`config.mk`:
```
export PLATFORM = asap7
export DESIGN_NAME = multicycle_control
export DESIGN_NICKNAME = d
export VERILOG_FILES = /design/src/rtl/multicycle_control_pkg.sv /design/src/rtl/multicycle_next_state.sv /design/src/rtl/multicycle_control.sv
export SDC_FILE = /design/constraint.sdc
export NUM_CORES = 1
export LEC_CHECK = 0
export BUFFER_PORTS_ARGS = -buffer_cell BUFx2_ASAP7_75t_R
export CAP_MARGIN = 30
export CORE_MARGIN = 1.2
export CORE_UTILIZATION = 45
export CORNER = WC
export CTS_BUF_LIST = BUFx16f_ASAP7_75t_R
export CTS_CLUSTER_SIZE = 12
export DETAILED_ROUTE_END_ITERATION = 16
export GPL_ROUTABILITY_DRIVEN = 0
export PLACE_DENSITY = 0.8
export SETUP_SLACK_MARGIN = 30.0
export SLEW_MARGIN = 20
export SYNTH_ARGS = -nofsm -noshare
export SYNTH_HDL_FRONTEND = slang
export SYNTH_SLANG_ARGS = --single-unit
```
`constraint.sdc`:
```
# times in ps, capacitances in fF
create_clock -name clk -period 400 [get_ports clk]
set_input_delay 60 -clock clk [delete_from_list [all_inputs] [get_ports clk]]
set_output_delay 60 -clock clk [all_outputs]
set_load 1 [all_outputs]
```
`src/rtl/multicycle_control_pkg.sv`:
```
// Shared encodings for the multicycle MIPS controller: states, opcodes, mux selects.
// The JR_SUPPORT_EN macro (used by the controller files) enables jr decoding.
package multicycle_control_pkg;

  localparam logic [3:0] S_FETCH  = 4'd0;
  localparam logic [3:0] S_DECODE = 4'd1;
  localparam logic [3:0] S_MEMADR = 4'd2;
  localparam logic [3:0] S_MEMRD  = 4'd3;
  localparam logic [3:0] S_MEMWB  = 4'd4;
  localparam logic [3:0] S_MEMWR  = 4'd5;
  localparam logic [3:0] S_EXEC   = 4'd6;
  localparam logic [3:0] S_RWB    = 4'd7;
  localparam logic [3:0] S_BRANCH = 4'd8;
  localparam logic [3:0] S_JUMP   = 4'd9;
  localparam logic [3:0] S_JR     = 4'd10;
  localparam logic [3:0] S_ADDIEX = 4'd11;
  localparam logic [3:0] S_ADDIWB = 4'd12;

  localparam logic [5:0] OP_RTYPE = 6'b000000;
  localparam logic [5:0] OP_LW    = 6'b100011;
  localparam logic [5:0] OP_SW    = 6'b101011;
  localparam logic [5:0] OP_BEQ   = 6'b000100;
  localparam logic [5:0] OP_J     = 6'b000010;
  localparam logic [5:0] OP_ADDI  = 6'b001000;
  localparam logic [5:0] JR_FUNCT = 6'b001000;

  localparam logic [1:0] PC_SRC_ALU    = 2'b00;
  localparam logic [1:0] PC_SRC_ALUOUT = 2'b01;
  localparam logic [1:0] PC_SRC_JUMP   = 2'b10;
  localparam logic [1:0] PC_SRC_RS     = 2'b11;

  localparam logic [1:0] ALUB_REG     = 2'b00;
  localparam logic [1:0] ALUB_FOUR    = 2'b01;
  localparam logic [1:0] ALUB_IMM     = 2'b10;
  localparam logic [1:0] ALUB_IMM_SH2 = 2'b11;

  localparam logic [1:0] ALUOP_ADD   = 2'b00;
  localparam logic [1:0] ALUOP_SUB   = 2'b01;
  localparam logic [1:0] ALUOP_FUNCT = 2'b10;

  // Opcode-only dispatch out of DECODE; FETCH marks an unsupported opcode.
  function automatic logic [3:0] decode_target(input logic [5:0] op);
    logic [3:0] target;
    target = S_FETCH;
    case (op)
      OP_LW, OP_SW: target = S_MEMADR;
      OP_RTYPE:     target = S_EXEC;
      OP_BEQ:       target = S_BRANCH;
      OP_J:         target = S_JUMP;
      OP_ADDI:      target = S_ADDIEX;
      default:      target = S_FETCH;
    endcase
    return target;
  endfunction

endpackage

```
`src/rtl/multicycle_next_state.sv`:
```
// Next-state logic of the multicycle controller (reset is applied by the caller).
// JR_SUPPORT_EN adds jr decoding and the JR state.
module multicycle_next_state
  import multicycle_control_pkg::*;
(
  input  logic [3:0] i_state,
  input  logic [5:0] i_op,
  input  logic [5:0] i_funct,
  output logic [3:0] o_next_state
);

`ifndef JR_SUPPORT_EN
  logic w_unused_funct;
  assign w_unused_funct = ^i_funct;
`endif

  // State transition table; unused codes fall back to FETCH.
  always_comb begin
    o_next_state = S_FETCH;
    case (i_state)
      S_FETCH:  o_next_state = S_DECODE;
      S_DECODE: begin
`ifdef JR_SUPPORT_EN
        if ((i_op == OP_RTYPE) && (i_funct == JR_FUNCT)) begin
          o_next_state = S_JR;
        end else begin
          o_next_state = decode_target(i_op);
        end
`else
        o_next_state = decode_target(i_op);
`endif
      end
      S_MEMADR: begin
        if (i_op == OP_LW) begin
          o_next_state = S_MEMRD;
        end else begin
          o_next_state = S_MEMWR;
        end
      end
      S_MEMRD:  o_next_state = S_MEMWB;
      S_EXEC:   o_next_state = S_RWB;
      S_ADDIEX: o_next_state = S_ADDIWB;
      default:  o_next_state = S_FETCH;
    endcase
  end

endmodule

```
`src/rtl/multicycle_control.sv`:
```
// Multicycle MIPS control FSM: state register plus Moore output decode (BRANCH pc_write follows zero).
// Define JR_SUPPORT_EN to compile in jr support.
module multicycle_control
  import multicycle_control_pkg::*;
(
  input  logic       clk,
  input  logic       rst,
  input  logic [5:0] op,
  input  logic [5:0] funct,
  input  logic       zero,
  output logic       pc_write,
  output logic [1:0] pc_src,
  output logic       ir_write,
  output logic       mem_read,
  output logic       mem_write,
  output logic       iord,
  output logic       mem_to_reg,
  output logic       reg_dst,
  output logic       reg_write,
  output logic       alu_src_a,
  output logic [1:0] alu_src_b,
  output logic [1:0] alu_op,
  output logic       illegal,
  output logic [3:0] state
);

  logic [3:0] r_state;
  logic [3:0] w_next_state;
  logic [3:0] w_cur_state;

  multicycle_next_state u_next_state (
    .i_state      (r_state),
    .i_op         (op),
    .i_funct      (funct),
    .o_next_state (w_next_state)
  );

  // State register with synchronous reset to FETCH.
  always_ff @(posedge clk) begin
    if (rst) begin
      r_state <= S_FETCH;
    end else begin
      r_state <= w_next_state;
    end
  end

  // While reset is held the controller presents FETCH, even before the first edge.
  assign w_cur_state = rst ? S_FETCH : r_state;
  assign state       = w_cur_state;

  // Output decode; anything not driven for a state stays 0.
  always_comb begin
    pc_write   = 1'b0;
    pc_src     = PC_SRC_ALU;
    ir_write   = 1'b0;
    mem_read   = 1'b0;
    mem_write  = 1'b0;
    iord       = 1'b0;
    mem_to_reg = 1'b0;
    reg_dst    = 1'b0;
    reg_write  = 1'b0;
    alu_src_a  = 1'b0;
    alu_src_b  = ALUB_REG;
    alu_op     = ALUOP_ADD;
    illegal    = 1'b0;
    case (w_cur_state)
      S_FETCH: begin
        mem_read  = 1'b1;
        ir_write  = 1'b1;
        pc_write  = 1'b1;
        alu_src_b = ALUB_FOUR;
      end
      S_DECODE: begin
        alu_src_b = ALUB_IMM_SH2;
        illegal   = (w_next_state == S_FETCH);
      end
      S_MEMADR, S_ADDIEX: begin
        alu_src_a = 1'b1;
        alu_src_b = ALUB_IMM;
      end
      S_MEMRD: begin
        mem_read = 1'b1;
        iord     = 1'b1;
      end
      S_MEMWB: begin
        reg_write  = 1'b1;
        mem_to_reg = 1'b1;
      end
      S_MEMWR: begin
        mem_write = 1'b1;
        iord      = 1'b1;
      end
      S_EXEC: begin
        alu_src_a = 1'b1;
        alu_op    = ALUOP_FUNCT;
      end
      S_RWB: begin
        reg_dst   = 1'b1;
        reg_write = 1'b1;
      end
      S_BRANCH: begin
        alu_src_a = 1'b1;
        alu_op    = ALUOP_SUB;
        pc_src    = PC_SRC_ALUOUT;
        pc_write  = zero;
      end
      S_JUMP: begin
        pc_write = 1'b1;
        pc_src   = PC_SRC_JUMP;
      end
`ifdef JR_SUPPORT_EN
      S_JR: begin
        pc_write = 1'b1;
        pc_src   = PC_SRC_RS;
      end
`endif
      S_ADDIWB: begin
        reg_write = 1'b1;
      end
      default: begin
        pc_write = 1'b0;
      end
    endcase
  end

endmodule

```
* After elaboration in Yosys (flattened, before gate mapping)
Index checks and enable logic that the tools add are counted.
** Storage, ports and cells
- Flip-flop bits (word level) :: 4
- Output and inout bits :: 20
** Cells by class
- Muxes and demuxes :: 17
- Reduce and logical (&&, ||, !) cells :: 11
- Equal/unequal tests :: 21
** Operators with widths (number)
- 4-bit one-hot mux with 6 select lines :: 1
- 4-bit by 3-bit == test with 1-bit output, second input constant :: 5
- 4-bit == test, second input constant :: 5
- 4-bit one-hot mux with 5 select lines :: 1
- 4-bit by 2-bit == test with 1-bit output, second input constant :: 4
- 6-bit == test, second input constant :: 2
- 4-bit logical NOT :: 3
- 2-bit OR reduction :: 5
- 1-bit two-way mux :: 9
- 4-bit by 1-bit == test with 1-bit output, second input constant :: 2
- 2-bit one-hot mux with 2 select lines :: 2
- 6-bit by 2-bit == test with 1-bit output, second input constant :: 1
- 6-bit by 3-bit == test with 1-bit output, second input constant :: 1
- 6-bit by 4-bit == test with 1-bit output, second input constant :: 1
- 6-bit logical NOT :: 1
- 2-bit one-hot mux with 3 select lines :: 1
- 4-bit two-way mux :: 1
- 4-bit OR reduction :: 1
- 3-bit two-way mux :: 1
- 3-bit OR reduction :: 1
- 1-bit one-hot mux with 2 select lines :: 1

* Depth between registers and ports, before layout
- Depth after elaboration :: 6
- Gate-level depth with buffers :: 5

* By module
A second synthesis with hierarchy kept.
** Unflattened totals
- Cell total of the unflattened synthesis :: 87
- Area total of the unflattened synthesis :: 9.579 sq um
** Modules (own cells, without submodules)
- multicycle_control :: cells an instance 56, area an instance 6.634 sq um, instances 1
- multicycle_next_state :: cells an instance 31, area an instance 2.945 sq um, instances 1

* Least setup slack after synthesis
Ideal clock, no wire load.
- Path type :: reg2out
- Start point :: reg r_state[2]
- End point :: out illegal
- Required time :: 340.0 ps
- Buffers on the path :: 1
- Arrival :: 280.3 ps
- Stages on the path, launching flop included :: 6
- Path slack :: 59.7 ps
- Cell sequence :: DFFHQNx1 BUFx6f AND2x4 NAND2x1 OR5x1 AND5x1
** Between the ends
- Longest elaborated chain between the ends :: 4
** Ends and longest elaborated chain
- from (decl) :: RTL line multicycle_control.sv:27 : logic [3:0] r_state;
- from (signal assigned) :: RTL line multicycle_control.sv:43 : r_state <= w_next_state;
- 4-bit == test, or another cell as far along :: RTL line multicycle_next_state.sv:20 : case (i_state)
- 4-bit one-hot mux with 6 select lines :: RTL line multicycle_next_state.sv:20
- 4-bit logical NOT :: RTL line multicycle_control.sv:75 : illegal = (w_next_state == S_FETCH);
- 1-bit two-way mux * :: RTL line multicycle_control.sv:66 : case (w_cur_state)
- to (decl) :: RTL line multicycle_control.sv:23 : output logic illegal,
Every way passes the cells marked *; elsewhere a longest branch is shown, timed or not.

* Worst setup path in the final report
- Start point :: reg r_state[1]
- End point :: out illegal
The elaborated chain is that of the path after synthesis.

==> summary.md <==
| Metric | Value |
|---|---|
| CTS root buffer | `BUFx16f` |
| Max Clock Freq | `2440 MHz` |
| PD cells | `5300 nW/um^2` |
| Fraction of layout cells with a size suffix above 1 | `0.580` |
| Top reg by flops | `r_state` |
| Vias | `approximately 870` |
| Fin Hold WS | `86.8 ps` |
| Most frequent cells after synthesis | `AND3x1, INVx1, NOR2x1, OR3x1` |
| CTS H-tree depth | `1` |
| Slew HR | `0.767` |
| Antenna viol nets, final | `0` |
| FF+latch count, synth | `4` |
| Core area | `16.8 sq um` |
| Hold Path Stages | `4` |
| Ys Warns | `1` |
| Post-synth ARST share | `0` |
| Die H | `6.64 um` |
| Unrepaired setup endpoints after global routing | `true` |
| Worst hold-check path type | `input port to flip-flop` |
| Final nets | `136` |
| Avg Inst Size Synth | `0.104 sq um` |
| Via-to-Cell Ratio | `5.81` |
| Failing checks | `negative setup slack` |
| Final wirelength | `222 um` |
| M2 WL | `76 um` |
| Worst path arrival time | `350 ps` |
| CP required | `340 ps` |
| Share of the synthesized area in the top cell type | `0.144` |
| Biggest registers after layout | `r_state x4` |
| Distinct cells, synth | `26` |
| Max FFs per register | `4` |
| Measured slew at the worst slew-check pin | `74.4 ps` |
| Worst-Skew Late Latency | `~46 ps` |
| Max-cap violations | `0` |
| Top cells by area, synth | `DFFHQNx1, AND3x1, NOR2x1, OR3x1, NAND2x1` |
| Layout area overhead | `59.9%` |
| Die area | `between 40 and 50 sq um` |
| Crit path time final | `a little over 400 ps` |
| Fin worst setup slack | `-9.94 ps` |
| I/O Pins | `35` |
| DRC Markers | `0` |
| First-pass DRT Iterations | `2` |
| Clock buffer depth | `2` |
| Total GRT Usage | `0.0640` |
| Status | `complete, but fails checks` |
| Number of global-route vias before repair | `850` |
| Reg clk slew, reported paths | `9 ps` |
| CTS tree | `done` |
| Detailed placer's ending HPWL | `170 um` |
| M3 wire length | `115 um` |
| Primary FF master, synth | `DFFHQNx1` |
| Final Cell Area | `13.0 sq um` |
| First-pass GRT wire length | `365 um` |
| Peak VDD IR | `2.06 mV` |
| Chip Width | `around 6.6 um` |
| Top-count cell post-synth | `AND3x1` |
| Cell row count | `15` |
| CP Class | `flip-flop to primary output` |
| Gr ovfl total | `0` |
| Final Hold Vio Count | `0` |
| Clock skew | `around 0.91 ps` |
| PortBufs | `28` |
| Seq/Total Area, Yosys | `0.144` |
| 1st-iter DRT viols | `11` |
| Leak pwr | `0.209 uW` |
| Crit. End Element | `primary output` |
| DR WL M4 | `19 um` |
| WL/cell | `1.49 um` |
| Clk sinks | `4` |
| Slew Limit Fails | `0` |
| Top cell type by total area after synthesis | `DFFHQNx1` |
| R2R cell count | `5` |
| Tcrit/Tclk final | `1.02` |
| Setup violators final | `2` |
| Largest net degree at the start of global routing | `13` |
| Syn_nets | `93` |
| Worst Path Max Fanout | `5` |
| Placed inst area | `11.2 sq um` |
| Diodes inserted | `0` |
| Top layer in use | `M5` |
| CTS buffer count | `3` |
| CP Launch Type | `flip-flop` |
| Cell Area, Synth | `8.11 sq um` |
| Syn Inst Count | `roughly 80` |
| Initial Utilization | `0.481` |
## path summary, 6_finish.rpt
check / end / startpoint / slack [ps]
max: illegal / r_state[1] / -10
min: r_state[2] / op[3] / 87
max reg2reg: r_state[1] / r_state[2] / 91
min reg2reg: r_state[2] / r_state[0] / 140
## layer usage
| metal | GRT usage | vias up |
|---|---|---|
| M7 | 0 | - |
| M6 | 0 | 0 |
| M5 | 0.0232 | 0 |
| M4 | 0.0167 | 15 |
| M3 | 0.146 | 61 |
| M2 | 0.121 | 431 |
| M1 | - | 359 |
## critical path, cell delays in order, from the launching register on
cell and delay [ps]:
DFFHQNx1 97, BUFx3 43, OR4x1 65, OA21x2 35, AND5x1 34, BUFx3 28
## cell type report
type	instances	area (sq um)
multi-input combinational	59	6.11
fill	99	3.88
timing repair buffer	45	3.48
sequential	4	1.17
clock buffer	3	0.962
tap	30	0.875
inverter	8	0.365
## through the flow
stage	power (uW)	setup TNS, ps	worst slack, ps	instances	util
final	68.7	-17.1	-9.94	149	0.770
after global placement	20.9	0	14.0	138	0.663
after detailed placement	21.0	0	12.2	138	0.663
after CTS	68.8	-17.7	-10.1	147	0.758
after floorplan	17.2	0	59.7	78	-
after global routing	70.3	-51.0	-19.3	149	0.770
## where the power goes
part / switching [uW] / internal [uW]
sequential: 0.125 / 9.79
combinational: 5.40 / 5.83
clock: 7.04 / 40.3
## what timing repair did
item	CTS	global route
resized for setup	8	3
setup buffers	6	2
hold buffers	0	0
cloned	0	0
pin swaps	4	0
endpoints found under the setup margin	9	14
## cells in the final DEF (no fill, tap or decap), types with 2 or more instances in the layout
cell type and n:
BUFx2 35, BUFx3 9, INVx1 7, AND3x1 7, NOR2x1 6, OR3x1 6
AO21x1 4, OA21x2 4, DFFHQNx1 4, AND2x2 3, OR2x2 3, OR5x1 3
NAND2x1 3, AOI21x1 3, BUFx16f 3, AND5x1 2, XNOR2x2 2, NAND2x2 2
OA211x2 2, AND4x1 2
## kinds of logic after synthesis
family | Yosys count | synth area share
flip-flops | 4 | 0.144
buffers and inverters | 15 | 0.119
AND/OR/NAND/NOR | 40 | 0.462
AO/OA/AOI/OAI | 16 | 0.216
XOR/XNOR | 3 | 0.0594
(Power assumes the default switching activity.)
